[src/rtl/trap_sequencer_pkg.sv]
// Purpose: shared types and constants for the M-mode trap/return sequencer.
// Latency: n/a (types, constants, pure functions only).
// Backpressure: n/a.
package trap_sequencer_pkg;

  localparam int MXLEN = 32;

  // CSR address type and the machine-mode CSRs this block touches.
  typedef logic [11:0] csr_address_t;
  localparam csr_address_t CSR_MSTATUS = 12'h300;
  localparam csr_address_t CSR_MIE     = 12'h304;
  localparam csr_address_t CSR_MTVEC   = 12'h305;
  localparam csr_address_t CSR_MEPC    = 12'h341;
  localparam csr_address_t CSR_MCAUSE  = 12'h342;
  localparam csr_address_t CSR_MTVAL   = 12'h343;
  localparam csr_address_t CSR_MIP     = 12'h344;

  typedef enum logic [1:0] {
    NONE       = 2'd0,
    WRITE_ONLY = 2'd1
  } csr_command_t;

  typedef enum logic [2:0] {
    IDLE,
    WR_MEPC,
    WR_MCAUSE,
    WR_MTVAL,
    WR_MSTATUS,
    REDIRECT
  } trap_state_t;

  localparam int MSTATUS_MIE_BIT  = 3;
  localparam int MSTATUS_MPIE_BIT = 7;
  localparam int MSTATUS_MPP_LSB  = 11;

  localparam logic [MXLEN-2:0] IRQ_MEI = (MXLEN-1)'(11);
  localparam logic [MXLEN-2:0] IRQ_MSI = (MXLEN-1)'(3);
  localparam logic [MXLEN-2:0] IRQ_MTI = (MXLEN-1)'(7);

  localparam logic [1:0] MTVEC_MODE_VECTORED = 2'b01;

  // mstatus on trap entry: stack MIE into MPIE, disable, previous mode = M.
  function automatic logic [MXLEN-1:0] trap_mstatus(input logic [MXLEN-1:0] m);
    logic [MXLEN-1:0] s;
    s = m;
    s[MSTATUS_MPIE_BIT]       = m[MSTATUS_MIE_BIT];
    s[MSTATUS_MIE_BIT]        = 1'b0;
    s[MSTATUS_MPP_LSB +: 2]   = 2'b11;
    return s;
  endfunction

  // mstatus on MRET: restore MIE from MPIE, set MPIE, MPP stays M (M-only core).
  function automatic logic [MXLEN-1:0] mret_mstatus(input logic [MXLEN-1:0] m);
    logic [MXLEN-1:0] s;
    s = m;
    s[MSTATUS_MIE_BIT]        = m[MSTATUS_MPIE_BIT];
    s[MSTATUS_MPIE_BIT]       = 1'b1;
    s[MSTATUS_MPP_LSB +: 2]   = 2'b11;
    return s;
  endfunction

endpackage

[src/rtl/trap_sequencer_if.sv]
// Purpose: core/CSR-side bundle of the trap sequencer (requests, live CSRs, CSR write port, redirect).
// Latency: n/a (wiring only).
// Backpressure: requests are held by the core until trap_ack_o; busy_o stalls issue.
interface trap_sequencer_if;
  import trap_sequencer_pkg::*;

  logic                 exception_valid_i;
  logic [MXLEN-2:0]     exception_cause_i;
  logic [MXLEN-1:0]     exception_pc_i;
  logic [MXLEN-1:0]     exception_tval_i;
  logic                 mret_i;
  logic [MXLEN-1:0]     interrupt_pc_i;
  logic [MXLEN-1:0]     csr_mstatus_i;
  logic [MXLEN-1:0]     csr_mie_i;
  logic [MXLEN-1:0]     csr_mip_i;
  logic [MXLEN-1:0]     csr_mtvec_i;
  logic [MXLEN-1:0]     csr_mepc_i;
  csr_address_t         csr_address_o;
  csr_command_t         csr_command_o;
  logic [MXLEN-1:0]     csr_write_data_o;
  logic                 trap_ack_o;
  logic                 busy_o;
  logic                 redirect_valid_o;
  logic [MXLEN-1:0]     redirect_pc_o;

  // Core / CSR file side.
  modport master (
    output exception_valid_i, exception_cause_i, exception_pc_i, exception_tval_i,
           mret_i, interrupt_pc_i, csr_mstatus_i, csr_mie_i, csr_mip_i,
           csr_mtvec_i, csr_mepc_i,
    input  csr_address_o, csr_command_o, csr_write_data_o, trap_ack_o, busy_o,
           redirect_valid_o, redirect_pc_o
  );

  // Sequencer side.
  modport slave (
    input  exception_valid_i, exception_cause_i, exception_pc_i, exception_tval_i,
           mret_i, interrupt_pc_i, csr_mstatus_i, csr_mie_i, csr_mip_i,
           csr_mtvec_i, csr_mepc_i,
    output csr_address_o, csr_command_o, csr_write_data_o, trap_ack_o, busy_o,
           redirect_valid_o, redirect_pc_o
  );
endinterface

[src/rtl/trap_sequencer_irq_priority_encoder.sv]
// Purpose: picks the highest-priority enabled machine interrupt (MEI > MSI > MTI).
// Latency: combinational.
// Backpressure: none; interrupts stay pending in mip until serviced.
// Ports: i_pending = mie & mip, i_mie = mstatus.MIE; o_valid/o_cause = winner.
module trap_sequencer_irq_priority_encoder
  import trap_sequencer_pkg::*;
(
  input  logic [MXLEN-1:0] i_pending,
  input  logic             i_mie,
  output logic             o_valid,
  output logic [MXLEN-2:0] o_cause
);

  // Only the three machine interrupt lines matter; the rest are ignored.
  logic w_unused_pending;
  assign w_unused_pending = ^i_pending;

  always_comb begin
    o_valid = 1'b0;
    o_cause = '0;
    if (i_mie) begin
      if (i_pending[11]) begin
        o_valid = 1'b1;
        o_cause = IRQ_MEI;
      end else if (i_pending[3]) begin
        o_valid = 1'b1;
        o_cause = IRQ_MSI;
      end else if (i_pending[7]) begin
        o_valid = 1'b1;
        o_cause = IRQ_MTI;
      end
    end
  end

endmodule

[src/rtl/trap_sequencer.sv]
// Purpose: M-mode trap/MRET sequencer: writes mepc/mcause/mtval/mstatus then redirects the core.
// Latency: ack at cycle 0, redirect at cycle 5 (trap) or cycle 2 (MRET).
// Backpressure: requests held until trap_ack_o; busy_o stalls the core, inputs ignored while busy.
// Ports: clock_i, reset_ni (async active-low), bus (trap_sequencer_if.slave).
module trap_sequencer
  import trap_sequencer_pkg::*;
#(
  parameter logic [MXLEN-1:0] RESET_VECTOR = 32'h0000_0000
) (
  input  logic                   clock_i,
  input  logic                   reset_ni,
  trap_sequencer_if.slave        bus
);

  trap_state_t       r_state, w_next_state;
  logic [MXLEN-1:0]  r_pc, r_tval, r_mstatus, r_mepc, r_redirect_pc;
  logic [MXLEN-2:0]  r_cause;
  logic              r_irq, r_mret;

  logic              w_irq_valid;
  logic [MXLEN-2:0]  w_irq_cause;
  logic              w_ack;
  csr_command_t      w_csr_command;
  csr_address_t      w_csr_address;
  logic [MXLEN-1:0]  w_csr_data;
  logic [MXLEN-1:0]  w_base, w_trap_target, w_target;

  trap_sequencer_irq_priority_encoder u_irq_enc (
    .i_pending (bus.csr_mie_i & bus.csr_mip_i),
    .i_mie     (bus.csr_mstatus_i[MSTATUS_MIE_BIT]),
    .o_valid   (w_irq_valid),
    .o_cause   (w_irq_cause)
  );

  // mtvec is read live in the REDIRECT cycle; vectoring applies to interrupts only,
  // and reserved modes fall back to direct.
  assign w_base        = {bus.csr_mtvec_i[MXLEN-1:2], 2'b00};
  assign w_trap_target = (r_irq && bus.csr_mtvec_i[1:0] == MTVEC_MODE_VECTORED)
                         ? w_base + {r_cause[MXLEN-3:0], 2'b00} : w_base;
  assign w_target      = r_mret ? r_mepc : w_trap_target;

  always_comb begin
    w_next_state  = r_state;
    w_ack         = 1'b0;
    w_csr_command = NONE;
    w_csr_address = '0;
    w_csr_data    = '0;
    case (r_state)
      IDLE: begin
        // Gate with reset so the ack pulse is 0 throughout reset even if a request is held.
        if (reset_ni && (bus.exception_valid_i || bus.mret_i || w_irq_valid)) begin
          w_ack        = 1'b1;
          w_next_state = (!bus.exception_valid_i && bus.mret_i) ? WR_MSTATUS : WR_MEPC;
        end
      end
      WR_MEPC: begin
        w_csr_command = WRITE_ONLY;
        w_csr_address = CSR_MEPC;
        w_csr_data    = {r_pc[MXLEN-1:2], 2'b00};
        w_next_state  = WR_MCAUSE;
      end
      WR_MCAUSE: begin
        w_csr_command = WRITE_ONLY;
        w_csr_address = CSR_MCAUSE;
        w_csr_data    = {r_irq, r_cause};
        w_next_state  = WR_MTVAL;
      end
      WR_MTVAL: begin
        w_csr_command = WRITE_ONLY;
        w_csr_address = CSR_MTVAL;
        w_csr_data    = r_tval;
        w_next_state  = WR_MSTATUS;
      end
      WR_MSTATUS: begin
        w_csr_command = WRITE_ONLY;
        w_csr_address = CSR_MSTATUS;
        w_csr_data    = r_mret ? mret_mstatus(r_mstatus) : trap_mstatus(r_mstatus);
        w_next_state  = REDIRECT;
      end
      REDIRECT: w_next_state = IDLE;
      default:  w_next_state = IDLE;
    endcase
  end

  always_ff @(posedge clock_i or negedge reset_ni) begin
    if (!reset_ni) begin
      r_state       <= IDLE;
      r_pc          <= '0;
      r_cause       <= '0;
      r_tval        <= '0;
      r_irq         <= 1'b0;
      r_mret        <= 1'b0;
      r_mstatus     <= '0;
      r_mepc        <= '0;
      r_redirect_pc <= RESET_VECTOR;
    end else begin
      r_state <= w_next_state;
      if (w_ack) begin
        r_mstatus <= bus.csr_mstatus_i;
        r_mepc    <= bus.csr_mepc_i;
        if (bus.exception_valid_i) begin
          r_pc    <= bus.exception_pc_i;
          r_cause <= bus.exception_cause_i;
          r_tval  <= bus.exception_tval_i;
          r_irq   <= 1'b0;
          r_mret  <= 1'b0;
        end else if (bus.mret_i) begin
          r_irq   <= 1'b0;
          r_mret  <= 1'b1;
        end else begin
          r_pc    <= bus.interrupt_pc_i;
          r_cause <= w_irq_cause;
          r_tval  <= '0;
          r_irq   <= 1'b1;
          r_mret  <= 1'b0;
        end
      end
      if (r_state == REDIRECT) r_redirect_pc <= w_target;
    end
  end

  assign bus.csr_command_o    = w_csr_command;
  assign bus.csr_address_o    = w_csr_address;
  assign bus.csr_write_data_o = w_csr_data;
  assign bus.trap_ack_o       = w_ack;
  assign bus.busy_o           = (r_state != IDLE);
  assign bus.redirect_valid_o = (r_state == REDIRECT);
  // The target is live during REDIRECT and held in r_redirect_pc afterwards.
  assign bus.redirect_pc_o    = (r_state == REDIRECT) ? w_target : r_redirect_pc;

endmodule

[src/flat_wrapper.sv]
// flat-port wrapper written by rule: the top's interface ports become plain ports
module trap_sequencer_flat import trap_sequencer_pkg::*;
#(
  parameter logic [MXLEN-1:0] RESET_VECTOR = 32'h0000_0000
)
  (clock_i, reset_ni, bus_exception_valid_i, bus_exception_cause_i, bus_exception_pc_i, bus_exception_tval_i, bus_mret_i, bus_interrupt_pc_i, bus_csr_mstatus_i, bus_csr_mie_i, bus_csr_mip_i, bus_csr_mtvec_i, bus_csr_mepc_i, bus_csr_address_o, bus_csr_command_o, bus_csr_write_data_o, bus_trap_ack_o, bus_busy_o, bus_redirect_valid_o, bus_redirect_pc_o);
  trap_sequencer_if bus_i ();
  input  logic clock_i;
  input  logic reset_ni;
  input wire logic [$bits(bus_i.exception_valid_i)-1:0] bus_exception_valid_i;
  input wire logic [$bits(bus_i.exception_cause_i)-1:0] bus_exception_cause_i;
  input wire logic [$bits(bus_i.exception_pc_i)-1:0] bus_exception_pc_i;
  input wire logic [$bits(bus_i.exception_tval_i)-1:0] bus_exception_tval_i;
  input wire logic [$bits(bus_i.mret_i)-1:0] bus_mret_i;
  input wire logic [$bits(bus_i.interrupt_pc_i)-1:0] bus_interrupt_pc_i;
  input wire logic [$bits(bus_i.csr_mstatus_i)-1:0] bus_csr_mstatus_i;
  input wire logic [$bits(bus_i.csr_mie_i)-1:0] bus_csr_mie_i;
  input wire logic [$bits(bus_i.csr_mip_i)-1:0] bus_csr_mip_i;
  input wire logic [$bits(bus_i.csr_mtvec_i)-1:0] bus_csr_mtvec_i;
  input wire logic [$bits(bus_i.csr_mepc_i)-1:0] bus_csr_mepc_i;
  output wire logic [$bits(bus_i.csr_address_o)-1:0] bus_csr_address_o;
  output wire logic [$bits(bus_i.csr_command_o)-1:0] bus_csr_command_o;
  output wire logic [$bits(bus_i.csr_write_data_o)-1:0] bus_csr_write_data_o;
  output wire logic [$bits(bus_i.trap_ack_o)-1:0] bus_trap_ack_o;
  output wire logic [$bits(bus_i.busy_o)-1:0] bus_busy_o;
  output wire logic [$bits(bus_i.redirect_valid_o)-1:0] bus_redirect_valid_o;
  output wire logic [$bits(bus_i.redirect_pc_o)-1:0] bus_redirect_pc_o;
  assign bus_i.exception_valid_i = bus_exception_valid_i;
  assign bus_i.exception_cause_i = bus_exception_cause_i;
  assign bus_i.exception_pc_i = bus_exception_pc_i;
  assign bus_i.exception_tval_i = bus_exception_tval_i;
  assign bus_i.mret_i = bus_mret_i;
  assign bus_i.interrupt_pc_i = bus_interrupt_pc_i;
  assign bus_i.csr_mstatus_i = bus_csr_mstatus_i;
  assign bus_i.csr_mie_i = bus_csr_mie_i;
  assign bus_i.csr_mip_i = bus_csr_mip_i;
  assign bus_i.csr_mtvec_i = bus_csr_mtvec_i;
  assign bus_i.csr_mepc_i = bus_csr_mepc_i;
  assign bus_csr_address_o = bus_i.csr_address_o;
  assign bus_csr_command_o = bus_i.csr_command_o;
  assign bus_csr_write_data_o = bus_i.csr_write_data_o;
  assign bus_trap_ack_o = bus_i.trap_ack_o;
  assign bus_busy_o = bus_i.busy_o;
  assign bus_redirect_valid_o = bus_i.redirect_valid_o;
  assign bus_redirect_pc_o = bus_i.redirect_pc_o;
  trap_sequencer #(.RESET_VECTOR(RESET_VECTOR)) u_core (.clock_i(clock_i), .reset_ni(reset_ni), .bus(bus_i));
endmodule
[config.mk]
export PLATFORM = asap7
export DESIGN_NAME = trap_sequencer_flat
export DESIGN_NICKNAME = d
export VERILOG_FILES = /design/src/rtl/trap_sequencer_pkg.sv /design/src/rtl/trap_sequencer_if.sv /design/src/rtl/trap_sequencer_irq_priority_encoder.sv /design/src/rtl/trap_sequencer.sv /design/src/flat_wrapper.sv
export SDC_FILE = /design/constraint.sdc
export NUM_CORES = 1
export LEC_CHECK = 0
export BUFFER_PORTS_ARGS = -buffer_cell BUFx2_ASAP7_75t_R
export CAP_MARGIN = 10
export CORE_MARGIN = 0.5
export CORE_UTILIZATION = 40
export CORNER = BC
export CTS_BUF_LIST = BUFx16f_ASAP7_75t_R
export DETAILED_ROUTE_END_ITERATION = 10
export PLACE_DENSITY_LB_ADDON = 0.2
export SYNTH_ARGS = -nofsm -noshare
export SYNTH_HDL_FRONTEND = slang
export SYNTH_HIERARCHICAL = 1
export SYNTH_MINIMUM_KEEP_SIZE = 0
export SYNTH_SLANG_ARGS = --single-unit
[constraint.sdc]
# times in ps, capacitances in fF
create_clock -name clock_i -period 368 [get_ports clock_i]
set_input_delay 0 -clock clock_i [delete_from_list [all_inputs] [get_ports clock_i]]
set_output_delay 0 -clock clock_i [all_outputs]
set_load 1 [all_outputs]
==> impl_results.md, run 1 <==
- Die Span Y: 22.7 um
- Critical Path Max Stage Delay: 45 ps
- Final slew viol count: 0
- Slowest CP cell: DFFASRHQNx1
- Share of cells above drive strength 1: 51.9%
- Fin crit share: 98.6%
- Setup Viol. Count Final: 0
- Critical path origin: u_core/r_cause[0]$_DFFE_PN0P_
- Number of port buffers: 299
- Vias in the first global route: 15,700
- Overall global routing resource usage: 13.2%
- Design Area, Final: 268 sq um
- HP Start: bus_exception_cause_i[14]
- Worst path cell trace: INVx2, AND2x4, FAx1, INVx1, MAJx2, MAJx2, AO21x1, AND4x1, AO221x2, AO221x1, XNOR2x1, OA211x2, AOI211x1, BUFx3
- WL M4: 635 um
- Yosys warnings: 34
- Cell count after synthesis: 1,424
- Power per cell area: 20,700 nW/um^2
- Worst vdd ir: 7.93 mV
- Pre-CTS setup slack: 38.7 ps
- # diodes: 0
- Clk sinks: 192
- Final net count: 2,749
- FF-to-FF Start: u_core/r_state[0]$_DFFE_PN0P_
- Startpoint Class: flop
- Worst Path Buf+Inv: 3
- Commonest cells after routing, fill and taps aside: BUFx2, INVx1, DFFASRHQNx1, TIEHIx1, NAND2x1
- Placed instance count: 1,994
- Hold crit path type: in -> reg
- Post-route antenna net violation count: 0
- F_max: 2760 MHz
- DP Area: 217 sq um
- Crit path DAT: 363 ps
- Routability cong.: 0.575
- DR iter-0 viols: 400
- Crit-path leading delay family: compound AO/OA/AOI/OAI gates
- Post-Syn Area: 188 sq um
- Worst Max-Slew Pin Slew: 185 ps
- Core Region: 467 sq um
- Area added between synthesis and finish: 42.4%
- Setup TNS Final: 0 ps
- Setup repair after global routing missed its margin: true
- Vias post-DR: 17,700
- Root buffer cell: BUFx16f
- Pleak: 145 nW
- Most used cell, CP: MAJx2
- Most common cell after layout, fill and taps aside: BUFx2
- Final WS setup: 5.04 ps
- Synth Area per Inst: 0.132 sq um
- Worst hold slack: 0.141 ps
- Final HPWL DP: 3.96 mm
- Total design power: 5.54 mW
- Crit path capture type: primary output
- WL M3: 2.97 mm
- Die area: 514 sq um
- Post-route DRC: 0
- Boundary Pins: 372
- Fillers: 2,463
- Largest net degree at the start of global routing: 123
- Worst skew pair latency: 50 ps
- First-pass DRT Iterations: 4
- WL M2: 1.99 mm
- First-pass GRT wire length: 8.30 mm
- Avg WL per Cell: 2.19 um
- Required time of the critical path: 368 ps
- Grt ovf: 0
- Die width: 22.7 um
- Final Hold Vio Count: 0
- Final min period: 363 ps
- CP Max Fanout: 3
- Clk_skew: 5.17 ps
- Setup CP Type: reg -> out
- # H-tree levels: 4
- Max cap viols: 0
- # rows: 80
- Relative slew margins: 42.1%
- Via density: 6.71
- Starting Density: 40.3%
- CTS tree: done
- Final Non-Filler Cells: 2,630
- Max clock buf depth: 2
- Status: complete, no violations
- Worst-path clk slew: 11 ps
- Routed wire length: 5.77 mm
- TritonCTS Buffers: 17
- Fin util: 57.4%
==> worst min-delay path: stages <==
cell	delay (ps)
BUFx2	10
BUFx2	12
BUFx2	12
INVx1	4
OA211x2	18
AOI21x1	6
==> layer usage <==
layer / vias to the layer above / GRT usage, % / part of all wire, %
M3: 1206 / 27.7 / 52
M7: - / 0 / 0
M4: 193 / 4.37 / 11
M2: 9626 / 29.0 / 35
M5: 0 / 3.17 / 2.9
M6: 0 / 0 / 0
M1: 6629 / - / -
==> final cells by class <==
cell class	instances	area, sq um	area share, %
well taps	160	4.67	1.74
tie cells	227	9.93	3.71
repair buffers	919	67.7	25.3
multi-input cells	883	96.3	36.0
clock buffers	17	5.45	2.04
clock inverters	15	1.40	0.523
inverters	217	9.62	3.59
flip-flops and latches	192	72.8	27.2
==> power by group <==
group	leakage [nW]	switching [mW]	internal, mW
registers	22.5	0.342	1.35
logic	116	1.41	1.63
clock network	6.39	0.357	0.444
total	145	2.11	3.43
==> registers in the layout, summed over array words and instances, names as in the netlist <==
register and cells:
u_core/r_mstatus 30, u_core/r_mepc 32, u_core/r_state 3, u_core/r_pc 30
u_core/r_tval 32, u_core/r_cause 31, u_core/r_mret 1, u_core/r_irq 1
u_core/r_redirect_pc 32
==> final timing paths <==
kind,end,slack (ps),cells past startpoint
max,bus_redirect_pc_o[30],5,14
min,u_core/r_cause[14]$_DFFE_PN0P_,0.1,6
max reg2reg,u_core/r_pc[3]$_DFFE_PN0P_,22,8
min reg2reg,u_core/r_redirect_pc[1]$_DFF_PN0_,37,1
max in group asynchronous,u_core/r_mstatus[26]$_DFFE_PN0P_,286,5
min in group asynchronous,u_core/r_redirect_pc[0]$_DFF_PN0_,10,5
==> repair_timing <==
| item | CTS | global route |
|---|---|---|
| gates cloned | 0 | 0 |
| hold endpoints to repair | 189 | 111 |
| pin swaps | 4 | 9 |
| resized for setup | 5 | 4 |
| hold buffers | 407 | 188 |
| setup endpoints to repair | 8 | 5 |
| setup buffers | 3 | 6 |
Power figures use the tool's default switching activity.
==> inputs of run 2 (changes only) <==
--- a/config.mk
+++ b/config.mk
@@ -7,2 +7,3 @@
 export LEC_CHECK = 0
+export ABC_AREA = 1
 export BUFFER_PORTS_ARGS = -buffer_cell BUFx2_ASAP7_75t_R
@@ -14,3 +15,3 @@
 export DETAILED_ROUTE_END_ITERATION = 10
-export PLACE_DENSITY_LB_ADDON = 0.2
+export PLACE_DENSITY_LB_ADDON = 0.1
 export SYNTH_ARGS = -nofsm -noshare
==> constraint.sdc (replaced) <==
# times in ps, capacitances in fF
create_clock -name clock_i -period 368 [get_ports clock_i]
set_input_delay 18.4 -clock clock_i [delete_from_list [all_inputs] [get_ports clock_i]]
set_output_delay 18.4 -clock clock_i [all_outputs]
set_load 1 [all_outputs]
==> impl_results.md, run 2 <==
- Internal power: 3.19 mW
- Hold crit path type: in -> reg
- Share of cells above drive strength 1: 39.8%
- Setup CP Type: reg -> out
- Crit path capture type: primary output
- Top Registers: u_core/r_mepc x32, u_core/r_redirect_pc x32, u_core/r_tval x32
- Register Area: 72.8 sq um
- Pleak: 129 nW
- Gate power share: 55.6%
- Pre-CTS setup slack: 86.2 ps
- DR iter-0 viols: 289
- Final WS setup: 35.7 ps
- Die area: 528 sq um
- Vias post-DR: 16,200
- Vias in the first global route: 15,000
- Boundary Pins: 372
- Clk sinks: 192
- Worst vdd ir: 8.85 mV
- Setup TNS Final: 0 ps
- Setup repair after global routing missed its margin: false
- Post-cts repair resize count: 0
- Number of port buffers: 299
- First-pass DRT Iterations: 5
- Startpoint Class: flop
- Relative slew margins: 41.7%
- Clk pwr share: 15.3%
- CP Max Fanout: 5
- Final slew viol count: 0
- Core Region: 479 sq um
- Area of the multi-input gates: 102 sq um
- FF-to-FF Start: u_core/r_state[1]$_DFFE_PN0P_
- Worst skew pair latency: 52 ps
- Final net count: 2,491
- Max cap viols: 0
- Largest net degree at the start of global routing: 95
- HP Start: bus_csr_mtvec_i[25]
- Max clock buf depth: 2
- Grt ovf: 0
- Final HPWL DP: 3.89 mm
- # rows: 81
- Starting Density: 40.3%
- Root buffer cell: BUFx16f
- Design Area, Final: 248 sq um
- Postcts setup bufs: 0
- # H-tree levels: 4
- Worst-path clk slew: 11 ps
- Post-Syn Area: 193 sq um
- P_sw: 2.22 mW
- Fillers: 2,693
- Fin crit share: 90.3%
- Routability cong.: 0.556
- DP Area: 221 sq um
- Avg WL per Cell: 2.23 um
- Power per cell area: 21,800 nW/um^2
- Sequential share of power: 29.1%
- Critical path origin: u_core/r_cause[1]$_DFFE_PN0P_
- TritonCTS Buffers: 17
- Post-route DRC: 0
- Worst Max-Slew Pin Slew: 187 ps
- Die width: 23.0 um
- Overall global routing resource usage: 12.2%
- Via density: 6.81
- Clk_skew: 7.27 ps
- Area added between synthesis and finish: 28.3%
- Synth Area per Inst: 0.128 sq um
- Final min period: 332 ps
- Cell count after synthesis: 1,507
- Most common cell after layout, fill and taps aside: BUFx2
- Post-route antenna net violation count: 0
- Required time of the critical path: 350 ps
- Post-CTS Hold Fix Bufs: 256
- First-pass GRT wire length: 8.04 mm
- Crit path DAT: 314 ps
- Final Hold Vio Count: 0
- # diodes: 0
- Setup Viol. Count Final: 0
- Commonest cells after routing, fill and taps aside: BUFx2, DFFASRHQNx1, TIEHIx1
- CTS tree: done
- Total design power: 5.42 mW
- Status: complete, no violations
- Routed wire length: 5.29 mm
- Die Span Y: 23.0 um
- Sw Share: 41.0%
- F_max: 3010 MHz
- Yosys warnings: 34
run 2: worst paths after layout:
path	endpoint	slack, ps	depth (start not counted)
worst max-delay path	bus_redirect_pc_o[14]	36	10
worst min-delay path	u_core/r_redirect_pc[25]$_DFF_PN0_	5	4
worst max register to register	u_core/r_pc[27]$_DFFE_PN0P_	88	7
worst min register to register	u_core/r_redirect_pc[2]$_DFF_PN0_	38	1
max in group asynchronous	u_core/r_tval[25]$_DFFE_PN0P_	222	5
min in group asynchronous	u_core/r_mepc[26]$_DFFE_PN0P_	13	4
run 2: layout make-up:
| type | instances | area share, % |
|---|---|---|
| Multi-Input combinational cell | 1008 | 41.1 |
| Sequential cell | 192 | 29.3 |
| Timing Repair Buffer | 576 | 17.2 |
| Tie cell | 227 | 4.00 |
| Inverter | 177 | 3.16 |
| Clock buffer | 17 | 2.20 |
| Tap cell | 162 | 1.90 |
| Clock inverter | 15 | 1.11 |
run 2: worst max-delay path, stage by stage (launching register included):
cell	delay, ps
DFFASRHQNx1	52
INVx2	21
FAx1	36
NOR2x1	20
OAI21x1	19
NOR2x1	13
OAI21x1	20
XNOR2x2	28
AO21x1	19
AOI22x1	15
BUFx2	19
run 2: through the flow:
stage	utilization (%)	hold WS (ps)	std cells
2_1_floorplan	-	1.50	1731
4_1_cts	51.8	0.186	2374
3_5_place_dp	46.2	26.7	2086
6_report	51.8	5.11	2374
3_3_place_gp	46.2	26.6	2086
5_1_grt	51.8	2.04	2374
run 2: power groups by stage:
| stage | clock network, mW | logic (mW) | registers (mW) |
|---|---|---|---|
| 6_report | 0.828 | 3.01 | 1.57 |
| 4_1_cts | 0.838 | 3.02 | 1.57 |
| 5_1_grt | 0.863 | 3.16 | 1.59 |
| 2_1_floorplan | 0 | 2.42 | 1.55 |
| 3_5_place_dp | 0 | 2.94 | 1.59 |
| 3_3_place_gp | 0 | 2.93 | 1.59 |
run 2: per-layer routing:
layer | wire length (um) | global-route usage (%) | share of wire [%] | vias up
M1 | - | - | - | 6118
M2 | 2110 | 29.3 | 40 | 8840
M3 | 2540 | 24.0 | 48 | 1010
M4 | 468 | 3.81 | 8.8 | 187
M5 | 166 | 3.17 | 3.1 | 2
M6 | 0 | 0 | 0 | 0
M7 | 0 | 0 | 0 | -
